### config.mk
export PLATFORM = asap7
export DESIGN_NAME = pio_rsp_arb_flat
export DESIGN_NICKNAME = d
export VERILOG_FILES = /design/src/rtl/pio_rsp_arb_if.sv /design/src/rtl/pio_rsp_arb.sv /design/src/flat_wrapper.sv
export SDC_FILE = /design/constraint.sdc
export NUM_CORES = 1
export LEC_CHECK = 0
export BUFFER_PORTS_ARGS = -buffer_cell BUFx2_ASAP7_75t_R
export CAP_MARGIN = 20
export CORE_AREA = 1.2 1.2 39.1 39.3
export CORNER = BC
export DETAILED_ROUTE_END_ITERATION = 10
export DIE_AREA = 0 0 40.3 40.5
export MAX_ROUTING_LAYER = M5
export PLACE_DENSITY = 0.42
export SYNTH_ARGS = -nofsm -noshare
export SYNTH_HDL_FRONTEND = slang
export SYNTH_SLANG_ARGS = --single-unit
export TNS_END_PERCENT = 5
### constraint.sdc
# times in ps, capacitances in fF
create_clock -name clk -period 300 [get_ports clk]
set_clock_uncertainty 10 [all_clocks]
set_input_delay 60 -clock clk [delete_from_list [all_inputs] [get_ports clk]]
set_output_delay 60 -clock clk [all_outputs]
set_load 2 [all_outputs]
### src/rtl/pio_rsp_arb_if.sv
// rtl/pio_rsp_arb_if.sv - per-channel completion inputs and merged CC output of the PIO arbiter
`ifndef PIO_DATA_W
`define PIO_DATA_W 64
`endif

interface pio_rsp_arb_if #(
  parameter int CHANNEL_NUM = 6
);
  logic [CHANNEL_NUM*`PIO_DATA_W-1:0] s_axis_rsp_data;
  logic [CHANNEL_NUM*96-1:0]          s_axis_rsp_head;
  logic [CHANNEL_NUM-1:0]             s_axis_rsp_last;
  logic [CHANNEL_NUM-1:0]             s_axis_rsp_valid;
  logic [CHANNEL_NUM-1:0]             s_axis_rsp_ready;
  logic [`PIO_DATA_W-1:0]             m_axis_cc_tdata;
  logic [95:0]                        m_axis_cc_tuser;
  logic                               m_axis_cc_tlast;
  logic                               m_axis_cc_tvalid;
  logic                               m_axis_cc_tready;

  // Arbiter side.
  modport slave (
    input  s_axis_rsp_data, s_axis_rsp_head, s_axis_rsp_last, s_axis_rsp_valid,
    output s_axis_rsp_ready,
    output m_axis_cc_tdata, m_axis_cc_tuser, m_axis_cc_tlast, m_axis_cc_tvalid,
    input  m_axis_cc_tready
  );

  // Requester / downstream side.
  modport master (
    output s_axis_rsp_data, s_axis_rsp_head, s_axis_rsp_last, s_axis_rsp_valid,
    input  s_axis_rsp_ready,
    input  m_axis_cc_tdata, m_axis_cc_tuser, m_axis_cc_tlast, m_axis_cc_tvalid,
    output m_axis_cc_tready
  );
endinterface

### src/rtl/pio_rsp_arb.sv
// rtl/pio_rsp_arb.sv - round-robin, packet-atomic merge of PIO completion channels into the CC stream
`ifndef PIO_DATA_W
`define PIO_DATA_W 64
`endif

module pio_rsp_arb #(
  parameter int CHANNEL_NUM = 6,
  parameter int CNT_W       = 32
) (
  input  logic             clk,
  input  logic             rst_n,
  pio_rsp_arb_if.slave     bus,
  output logic [CNT_W-1:0] cpl_cnt,
  output logic             arb_busy
);
  localparam int DW = `PIO_DATA_W;

  typedef enum logic {IDLE, LOCK} state_t;

  state_t                   state, state_nxt;
  logic [2:0]               gnt, rr_ptr, scan_sel;
  logic                     scan_hit, first_flag;
  logic                     out_free, beat_acc, pkt_end;
  logic [DW-1:0]            sel_data;
  logic [95:0]              sel_head;
  logic                     sel_valid, sel_last;
  logic [2*CHANNEL_NUM-1:0] valid_dbl;
  logic [CHANNEL_NUM-1:0]   valid_rot;
  int                       scan_idx;

  // Rotating the request vector by rr_ptr turns the round-robin scan into a priority scan from bit 0.
  always_comb begin
    valid_dbl = {bus.s_axis_rsp_valid, bus.s_axis_rsp_valid} >> rr_ptr;
    valid_rot = valid_dbl[CHANNEL_NUM-1:0];
    scan_hit  = 1'b0;
    scan_sel  = 3'd0;
    scan_idx  = 0;
    for (int k = 0; k < CHANNEL_NUM; k++) begin
      if (!scan_hit && valid_rot[k]) begin
        scan_hit = 1'b1;
        scan_idx = int'(rr_ptr) + k;
        if (scan_idx >= CHANNEL_NUM) scan_idx = scan_idx - CHANNEL_NUM;
        scan_sel = scan_idx[2:0];
      end
    end
  end

  always_comb begin
    sel_data  = '0;
    sel_head  = '0;
    sel_valid = 1'b0;
    sel_last  = 1'b0;
    for (int i = 0; i < CHANNEL_NUM; i++) begin
      if (gnt == 3'(i)) begin
        sel_data  = bus.s_axis_rsp_data[i*DW +: DW];
        sel_head  = bus.s_axis_rsp_head[i*96 +: 96];
        sel_valid = bus.s_axis_rsp_valid[i];
        sel_last  = bus.s_axis_rsp_last[i];
      end
    end
  end

  assign out_free = !bus.m_axis_cc_tvalid || bus.m_axis_cc_tready;
  assign beat_acc = (state == LOCK) && sel_valid && out_free;
  assign pkt_end  = beat_acc && sel_last;
  assign arb_busy = (state == LOCK);

  always_comb begin
    bus.s_axis_rsp_ready = '0;
    for (int i = 0; i < CHANNEL_NUM; i++) begin
      bus.s_axis_rsp_ready[i] = (state == LOCK) && (gnt == 3'(i)) && out_free;
    end
  end

  always_ff @(posedge clk or negedge rst_n) begin
    if (!rst_n) state <= IDLE;
    else        state <= state_nxt;
  end

  always_comb begin
    state_nxt = state;
    case (state)
      IDLE:    if (scan_hit) state_nxt = LOCK;
      LOCK:    if (pkt_end)  state_nxt = IDLE;
      default: state_nxt = IDLE;
    endcase
  end

  always_ff @(posedge clk or negedge rst_n) begin
    if (!rst_n) begin
      gnt        <= 3'd0;
      rr_ptr     <= 3'd0;
      first_flag <= 1'b1;
    end else begin
      if (state == IDLE && scan_hit) gnt <= scan_sel;
      if (pkt_end) begin
        rr_ptr     <= (gnt == 3'(CHANNEL_NUM-1)) ? 3'd0 : gnt + 3'd1;
        first_flag <= 1'b1;
      end else if (beat_acc) begin
        first_flag <= 1'b0;
      end
    end
  end

  // tuser is captured once per packet so it stays constant across all its beats.
  always_ff @(posedge clk or negedge rst_n) begin
    if (!rst_n) begin
      bus.m_axis_cc_tdata  <= '0;
      bus.m_axis_cc_tuser  <= '0;
      bus.m_axis_cc_tlast  <= 1'b0;
      bus.m_axis_cc_tvalid <= 1'b0;
    end else if (beat_acc) begin
      bus.m_axis_cc_tdata  <= sel_data;
      bus.m_axis_cc_tlast  <= sel_last;
      bus.m_axis_cc_tvalid <= 1'b1;
      if (first_flag) bus.m_axis_cc_tuser <= sel_head;
    end else if (bus.m_axis_cc_tready) begin
      bus.m_axis_cc_tvalid <= 1'b0;
    end
  end

  always_ff @(posedge clk or negedge rst_n) begin
    if (!rst_n) begin
      cpl_cnt <= '0;
    end else if (bus.m_axis_cc_tvalid && bus.m_axis_cc_tready && bus.m_axis_cc_tlast) begin
      cpl_cnt <= cpl_cnt + CNT_W'(1);
    end
  end
endmodule

### src/flat_wrapper.sv
// flat-port wrapper written by rule: the top's interface ports become plain ports
module pio_rsp_arb_flat 
#(
  parameter int CHANNEL_NUM = 6,
  parameter int CNT_W       = 32
)
  (clk, rst_n, cpl_cnt, arb_busy, bus_s_axis_rsp_data, bus_s_axis_rsp_head, bus_s_axis_rsp_last, bus_s_axis_rsp_valid, bus_s_axis_rsp_ready, bus_m_axis_cc_tdata, bus_m_axis_cc_tuser, bus_m_axis_cc_tlast, bus_m_axis_cc_tvalid, bus_m_axis_cc_tready);
  pio_rsp_arb_if #(.CHANNEL_NUM(CHANNEL_NUM)) bus_i ();
  input  logic clk;
  input  logic rst_n;
  output logic [CNT_W-1:0] cpl_cnt;
  output logic arb_busy;
  input wire logic [$bits(bus_i.s_axis_rsp_data)-1:0] bus_s_axis_rsp_data;
  input wire logic [$bits(bus_i.s_axis_rsp_head)-1:0] bus_s_axis_rsp_head;
  input wire logic [$bits(bus_i.s_axis_rsp_last)-1:0] bus_s_axis_rsp_last;
  input wire logic [$bits(bus_i.s_axis_rsp_valid)-1:0] bus_s_axis_rsp_valid;
  output wire logic [$bits(bus_i.s_axis_rsp_ready)-1:0] bus_s_axis_rsp_ready;
  output wire logic [$bits(bus_i.m_axis_cc_tdata)-1:0] bus_m_axis_cc_tdata;
  output wire logic [$bits(bus_i.m_axis_cc_tuser)-1:0] bus_m_axis_cc_tuser;
  output wire logic [$bits(bus_i.m_axis_cc_tlast)-1:0] bus_m_axis_cc_tlast;
  output wire logic [$bits(bus_i.m_axis_cc_tvalid)-1:0] bus_m_axis_cc_tvalid;
  input wire logic [$bits(bus_i.m_axis_cc_tready)-1:0] bus_m_axis_cc_tready;
  assign bus_i.s_axis_rsp_data = bus_s_axis_rsp_data;
  assign bus_i.s_axis_rsp_head = bus_s_axis_rsp_head;
  assign bus_i.s_axis_rsp_last = bus_s_axis_rsp_last;
  assign bus_i.s_axis_rsp_valid = bus_s_axis_rsp_valid;
  assign bus_s_axis_rsp_ready = bus_i.s_axis_rsp_ready;
  assign bus_m_axis_cc_tdata = bus_i.m_axis_cc_tdata;
  assign bus_m_axis_cc_tuser = bus_i.m_axis_cc_tuser;
  assign bus_m_axis_cc_tlast = bus_i.m_axis_cc_tlast;
  assign bus_m_axis_cc_tvalid = bus_i.m_axis_cc_tvalid;
  assign bus_i.m_axis_cc_tready = bus_m_axis_cc_tready;
  pio_rsp_arb #(.CHANNEL_NUM(CHANNEL_NUM), .CNT_W(CNT_W)) u_core (.clk(clk), .rst_n(rst_n), .bus(bus_i), .cpl_cnt(cpl_cnt), .arb_busy(arb_busy));
endmodule
==> results of run 1 <==
where the power goes:
| part | leakage (uW) | switching [uW] | total (uW) | internal (uW) |
|---|---|---|---|---|
| clock network | 0.00572 | 427 | 956 | 529 |
| registers | 0.0242 | 164 | 1940 | 1770 |
| logic | 0.152 | 3600 | 6820 | 3220 |
kinds of logic after synthesis:
group	share of synthesized area
simple gates	0.138
xor+xnor	0.0212
compound gates	0.389
flops	0.347
buf+inv	0.105
other cells	0.000198
Yosys cell counts, types with 2 or more instances:
master / number / area, um^2
XNOR2x2: 26 / 4.17
OA221x2: 2 / 0.467
NOR2x1: 12 / 1.05
AOI211x1: 2 / 0.350
OR2x2: 8 / 0.700
OR5x1: 8 / 0.933
OR2x4: 4 / 0.467
OR3x1: 58 / 5.07
OR4x1: 126 / 12.9
AO222x2: 40 / 7.00
INVx1: 209 / 9.14
DFFASRHQNx1: 202 / 76.6
AO22x1: 86 / 11.3
OAI21x1: 19 / 2.22
AO221x1: 3 / 0.437
OR4x2: 2 / 0.233
BUFx2: 191 / 13.9
AO21x1: 56 / 4.90
OA31x2: 4 / 0.875
AO31x2: 3 / 0.700
AND4x1: 5 / 0.510
AND3x1: 11 / 0.962
AO32x1: 319 / 37.2
XNOR2x1: 2 / 0.350
OA21x2: 179 / 18.3
OA211x2: 13 / 1.52
AOI21x1: 2 / 0.233
NAND2x1: 18 / 1.57
AND2x2: 66 / 5.77
registers in the layout, indices dropped and copies added (netlist names):
name                         flops
u_core.gnt                       3
u_core.bus.m_axis_cc_tlast       1
u_core.bus.m_axis_cc_tuser      96
u_core.arb_busy                  1
u_core.rr_ptr                    3
u_core.first_flag                1
u_core.cpl_cnt                  32
u_core.bus.m_axis_cc_tdata      64
u_core.bus.m_axis_cc_tvalid      1
cell type report:
cell class              instances  area [um^2]  share of cell area
multi-input cells            1081          122               0.362
flip-flops and latches        202         76.6               0.227
tie cells                     202         8.84              0.0262
clock buffers                  23         5.69              0.0169
well taps                     351         10.2              0.0304
clock inverters                 2        0.233            0.000692
repair buffers               1348          104               0.309
inverters                     209         9.26              0.0275
how the worst max path moves through the flow:
| stage | endpoint | startpoint | slack [ps] |
|---|---|---|---|
| final | u_core.cpl_cnt[30] | u_core.cpl_cnt[4] | 7 |
| after global routing | bus_s_axis_rsp_ready[2] | u_core.gnt[1] | -5 |
| after CTS | bus_s_axis_rsp_ready[2] | u_core.gnt[1] | -22 |
| after detailed placement | u_core.cpl_cnt[30] | bus_m_axis_cc_tready | -6 |
| after global placement | u_core.cpl_cnt[30] | bus_m_axis_cc_tready | -5 |
| after floorplan | u_core.cpl_cnt[31] | u_core.cpl_cnt[3] | -3 |
layer usage:
metal,track usage,wire length [um],vias to the layer above
M1,-,-,9174
M2,0.246,6060,15300
M3,0.200,6890,2648
M4,0.0698,2510,684
M5,0.0644,1560,0
M6,-,0,0
M7,-,0,-
metrics by stage:
step | setup TNS [ps] | worst slack (ps) | instances
after floorplan | -2.73 | -2.73 | 1885
after global placement | -4.99 | -4.99 | 3350
after detailed placement | -6.19 | -6.19 | 3350
after CTS | -51.6 | -22.1 | 3386
after global routing | -23.9 | -5.02 | 3418
final | 0 | 6.75 | 3418
critical path, cell delays in order, from the launching register on:
cell,delay (ps)
DFFASRHQNx1,45
OR2x4,26
OR5x1,35
OR5x1,35
OR5x1,35
OR5x1,45
OR4x2,36
XNOR2x1,9
what timing repair did:
item,CTS,global route
hold buffers,2,1
endpoints found under the hold margin,22,1
pin swaps,3,8
endpoints found under the setup margin,6,10
gates resized for setup,15,30
cloned,1,4
setup buffers,8,29
==> impl_results.rst, run 1 <==
.. list-table::
   :header-rows: 1

   * - Metric
     - Value
   * - Result of the run
     - complete, no violations
   * - Via/cell ratio
     - around 8.1
   * - Largest voltage drop on the vdd net
     - about 7.8 mV
   * - Worst R2R End
     - u_core.cpl_cnt[30]
   * - Critical Path Source Type
     - flop
   * - Data arrival time of the critical path
     - between 300 and 400 ps
   * - Final HPWL from detailed placement
     - 14.1 mm
   * - Final antenna-violating net count
     - 0
   * - CTS tree
     - done
   * - Reg2reg path depth
     - 7
   * - Fillers
     - 6834
   * - Longest Clk Path Bufs
     - 3
   * - Cell area after synthesis
     - 221 um^2
   * - FFs w/ async S/R, synth
     - 1.00
   * - Vias in the first global route
     - ~24000
   * - Net total in the final layout
     - 4034
   * - Drc violations
     - 0
   * - Hold Crit Class
     - in -> async
   * - Min Clock Period, post-route
     - between 200 and 300 ps
   * - Syn-to-layout area delta
     - 52.6%
   * - Static Leakage
     - roughly 0.18 uW
   * - TritonCTS buffer count
     - 15
   * - Worst-Skew Late Latency
     - 70 ps
   * - Final Max Slew Viols
     - 0
   * - Global placement routability congestion
     - approximately 0.8
   * - Most used cells in the layout excluding fill and tap cells
     - BUFx2, AO32x1, INVx1, DFFASRHQNx1, TIEHIx1
   * - Routed wirelength normalized by instance count
     - 4.98 um
   * - Core Box Area
     - roughly 1400 um^2
   * - Max-slew headroom
     - 0.153
   * - Boundary Pins
     - 1176
   * - Prevailing post-synth register cell
     - DFFASRHQNx1
   * - Max H-tree Level
     - 1
   * - Post-detailed-routing wire length
     - approximately 17 mm
   * - Count of port buffers added during placement
     - between 1000 and 1500
   * - Via count of the routed design
     - approximately 28000
   * - Master cell of the clock root buffer
     - BUFx8
   * - Die ar.
     - between 1500 and 2000 um^2
   * - Endpoint kind of the worst setup timing path
     - flop
   * - Final cell utilization of the core
     - 0.236
   * - Clock-pin transition on the worst setup and hold timing paths
     - roughly 13 ps
   * - Largest net degree at the start of global routing
     - 67
   * - Area after DPL
     - between 300 and 400 um^2
   * - Highest attainable clock frequency
     - roughly 3400 MHz
   * - Reg-to-reg critical path startpoint
     - u_core.cpl_cnt[4]
   * - Flop-to-flop setup slack
     - 7 ps
   * - Commonest non-fill, non-tap cell in the layout
     - BUFx2
   * - Residual overflow from global routing
     - 0
   * - #FFs+latches synth
     - between 200 and 250
   * - # Max-Cap Violations
     - 0
   * - Maximum fanout encountered on the critical timing path
     - 4
   * - Overall Power
     - 9720 uW
   * - Worst Tran Pin Value
     - between 200 and 300 ps
   * - Portion of the post-synthesis area used by sequential elements
     - 0.347
   * - First-pass GRT wire length
     - 21.4 mm
   * - Setup repair after global routing missed its margin
     - yes
   * - Number of warnings printed during yosys synthesis
     - 1
   * - Die width
     - slightly above 40 um
   * - Worst hold margin
     - 17.4 ps
   * - Synthesized area per cell
     - 0.131 um^2
   * - Final-report setup violation count
     - 0
   * - Count of final hold-check violations
     - 0
   * - Router iterations before antenna repair
     - 6
   * - Inserted Diodes
     - 0
   * - All-layer global routing usage
     - 0.151
   * - Standard-cell row count
     - 140
   * - Worst Setup Path Type
     - reg -> reg
   * - Die span in y
     - around 40 um
   * - Initial standard-cell utilization of the core
     - 0.154
   * - DRC marker count from the first detailed-route iteration
     - around 730
   * - Power Dens Cells
     - ~29000 nW/um^2
   * - Area of all placed cells without fillers
     - about 340 um^2
   * - Req. time, crit path
     - between 300 and 400 ps
   * - Ratio of cells with drive above 1 in the final layout
     - 0.565
   * - Unique cell type count in the Yosys netlist
     - 37
   * - Final period util
     - 0.978
   * - Clock sink total
     - 202
   * - Synthesized netlist cell count
     - about 1700
(Power assumes the default switching activity.)
==> inputs of run 2 (changes only) <==
--- a/config.mk
+++ b/config.mk
@@ -7,12 +7,12 @@
 export LEC_CHECK = 0
 export BUFFER_PORTS_ARGS = -buffer_cell BUFx2_ASAP7_75t_R
 export CAP_MARGIN = 20
-export CORE_AREA = 1.2 1.2 39.1 39.3
+export CORE_AREA = 3 3 37.7 37.9
 export CORNER = BC
 export DETAILED_ROUTE_END_ITERATION = 10
-export DIE_AREA = 0 0 40.3 40.5
+export DIE_AREA = 0 0 40.7 40.9
 export MAX_ROUTING_LAYER = M5
-export PLACE_DENSITY = 0.42
+export PLACE_DENSITY = 0.47
 export SYNTH_ARGS = -nofsm -noshare
 export SYNTH_HDL_FRONTEND = slang
 export SYNTH_SLANG_ARGS = --single-unit
==> run 2 against run 1 <==
The flow now finishes with violations (negative setup slack). Non-clock buffer count down 16. Via count up 1.1%. Sequential cell count unchanged. Total power down 0.78%. Worst hold slack worse by 0.88 ps. Register-to-register slack worse by 7 ps. Design area down 0.67%. Fmax down 2.3%. Die area up 2.0%. Critical path depth up 2. Largest cell class unchanged. Highest routed layer unchanged.
==> impl_results.rst, run 2 (synthesis gave the netlist of run 1 again) <==
.. list-table::
   :header-rows: 1

   * - Metric
     - Value
   * - Min Clock Period, post-route
     - about 300 ps
   * - Die span in y
     - just over 40 um
   * - Final-report setup violation count
     - 1
   * - Fillers
     - 5959
   * - TritonCTS buffer count
     - 15
   * - Final Max Slew Viols
     - 0
   * - Max incr delay on CP
     - roughly 56 ps
   * - Flop-to-flop setup slack
     - -0.07 ps
   * - Reg-to-reg critical path startpoint
     - u_core.gnt[2]
   * - Highest attainable clock frequency
     - 3330 MHz
   * - Post-detailed-routing wire length
     - 18.8 mm
   * - Max H-tree Level
     - 1
   * - Failing checks
     - negative setup slack
   * - Final HPWL from detailed placement
     - ~16 mm
   * - Standard-cell row count
     - ~130
   * - Boundary Pins
     - 1176
   * - Largest registers in the final layout
     - u_core.bus.m_axis_cc_tuser (96), u_core.bus.m_axis_cc_tdata (64), u_core.cpl_cnt (32)
   * - Largest voltage drop on the vdd net
     - 6.67 mV
   * - Clock sink total
     - between 200 and 250
   * - Number of cells in the design after placement
     - between 3000 and 4000
   * - Die ar.
     - around 1700 um^2
   * - CP startpoint
     - u_core.gnt[2]
   * - Worst-Skew Late Latency
     - 68 ps
   * - Post-placement worst setup slack
     - -1.75 ps
   * - Count of port buffers added during placement
     - about 1200
   * - Global placement routability congestion
     - around 0.74
   * - Vias in the first global route
     - approximately 24000
   * - Net total in the final layout
     - between 4000 and 5000
   * - Worst Setup Path Type
     - reg -> reg
   * - Count of final hold-check violations
     - 0
   * - Final period util
     - 1.00
   * - Hold Crit Class
     - in -> async
   * - DRC marker count from the first detailed-route iteration
     - slightly below 800
   * - Clock-pin transition on the worst setup and hold timing paths
     - 12 ps
   * - Routed wirelength normalized by instance count
     - about 5.6 um
   * - Max FFs per register
     - 96
   * - Static Leakage
     - ~0.18 uW
   * - TNS Setup
     - -0.0679 ps
   * - CTS tree
     - done
   * - Core Box Area
     - approximately 1200 um^2
   * - Inserted Diodes
     - 0
   * - Ratio of cells with drive above 1 in the final layout
     - 0.563
   * - # Max-Cap Violations
     - 0
   * - Most used cells in the layout excluding fill and tap cells
     - BUFx2, AO32x1, INVx1, DFFASRHQNx1, TIEHIx1
   * - Critical Path Source Type
     - flop
   * - Drc violations
     - 0
   * - Residual overflow from global routing
     - 0
   * - Longest Clk Path Bufs
     - 3
   * - Result of the run
     - complete, but fails checks
   * - Cell at the slowest stage of the critical path
     - DFFASRHQNx1
   * - Largest net degree at the start of global routing
     - 65
   * - Via/cell ratio
     - a little over 8
   * - Final antenna-violating net count
     - 0
   * - Worst Tran Pin Value
     - 130 ps
   * - Maximum fanout encountered on the critical timing path
     - 33
   * - Router iterations before antenna repair
     - 4
   * - Power Dens Cells
     - between 20000 and 30000 nW/um^2
   * - Master cell of the clock root buffer
     - BUFx8
   * - Setup repair after global routing missed its margin
     - yes
   * - Req. time, crit path
     - around 350 ps
   * - Via count of the routed design
     - 28100
   * - Endpoint kind of the worst setup timing path
     - flop
   * - All-layer global routing usage
     - 0.164
   * - Non-Filler Instances
     - 3375
   * - Syn-to-layout area delta
     - 51.6%
   * - Max-slew headroom
     - 0.594
   * - Area of all placed cells without fillers
     - roughly 330 um^2
   * - Cell-by-cell listing of the critical path
     - BUFx10, BUFx3, AND3x4, BUFx3, BUFx6f, BUFx6f, AO22x1, OR4x1, OA21x2
   * - Data arrival time of the critical path
     - roughly 350 ps
   * - First-pass GRT wire length
     - approximately 23 mm
   * - Largest Register
     - u_core.bus.m_axis_cc_tuser
   * - Area after DPL
     - around 320 um^2
   * - Commonest non-fill, non-tap cell in the layout
     - BUFx2
   * - Final setup slack of the worst path
     - -0.0679 ps
   * - Die width
     - 40.7 um
   * - Final cell utilization of the core
     - 0.280
   * - Initial standard-cell utilization of the core
     - 0.184
## run 2: path summary, 6_finish.rpt
check,end,cells after the start
min,u_core.bus.m_axis_cc_tdata[5],3
min reg2reg,u_core.bus.m_axis_cc_tlast,1
min in group clk,u_core.bus.m_axis_cc_tvalid,4
max reg2reg,u_core.bus.m_axis_cc_tuser[41],9
max in group asynchronous,u_core.cpl_cnt[30],4
max,u_core.bus.m_axis_cc_tuser[41],9
## run 2: power breakdown
| group | internal, uW | switching, uW | leakage (uW) |
|---|---|---|---|
| Clock | 524 | 431 | 0.00573 |
| Combinational | 3160 | 3590 | 0.150 |
| Sequential | 1770 | 169 | 0.0242 |
## run 2: worst max-delay path: cells and delay by family (launching register included)
family / cells / cell delay (ps)
AOI/OAI and AO/OA: 2 / 45
buffers and inverters: 5 / 99
DFF: 1 / 56
and+or+nand+nor: 2 / 53
## run 2: layer usage
| metal | track usage | wire, um |
|---|---|---|
| M4 | 0.0891 | 3090 |
| M7 | - | 0 |
| M5 | 0.0838 | 2200 |
| M2 | 0.248 | 6220 |
| M3 | 0.212 | 7250 |
| M6 | - | 0 |
## run 2: final cells by class
| cell class | instances | area (um^2) | share of cell area |
|---|---|---|---|
| clock buffers | 22 | 5.57 | 0.0166 |
| clock inverters | 3 | 0.510 | 0.00152 |
| inverters | 209 | 9.20 | 0.0275 |
| multi-input cells | 1084 | 123 | 0.366 |
| flip-flops and latches | 202 | 76.6 | 0.229 |
| well taps | 321 | 9.36 | 0.0279 |
| tie cells | 202 | 8.84 | 0.0264 |
| repair buffers | 1332 | 102 | 0.305 |
## run 2: stage by stage
| stage | total power (uW) | hold WS (ps) |
|---|---|---|
| 3_5_place_dp | 8440 | 34.8 |
| 2_1_floorplan | 6450 | 24.2 |
| 3_3_place_gp | 8440 | 34.7 |
| 6_report | 9640 | 16.5 |
| 4_1_cts | 9530 | 0.159 |
| 5_1_grt | 9980 | 11.3 |
## run 2: timing repair
item | CTS | global route
gates cloned | 4 | 3
pin swaps | 6 | 11
setup endpoints to repair | 6 | 9
hold buffers | 3 | 1
resized for setup | 12 | 15
setup buffers | 11 | 31
hold endpoints to repair | 12 | 4
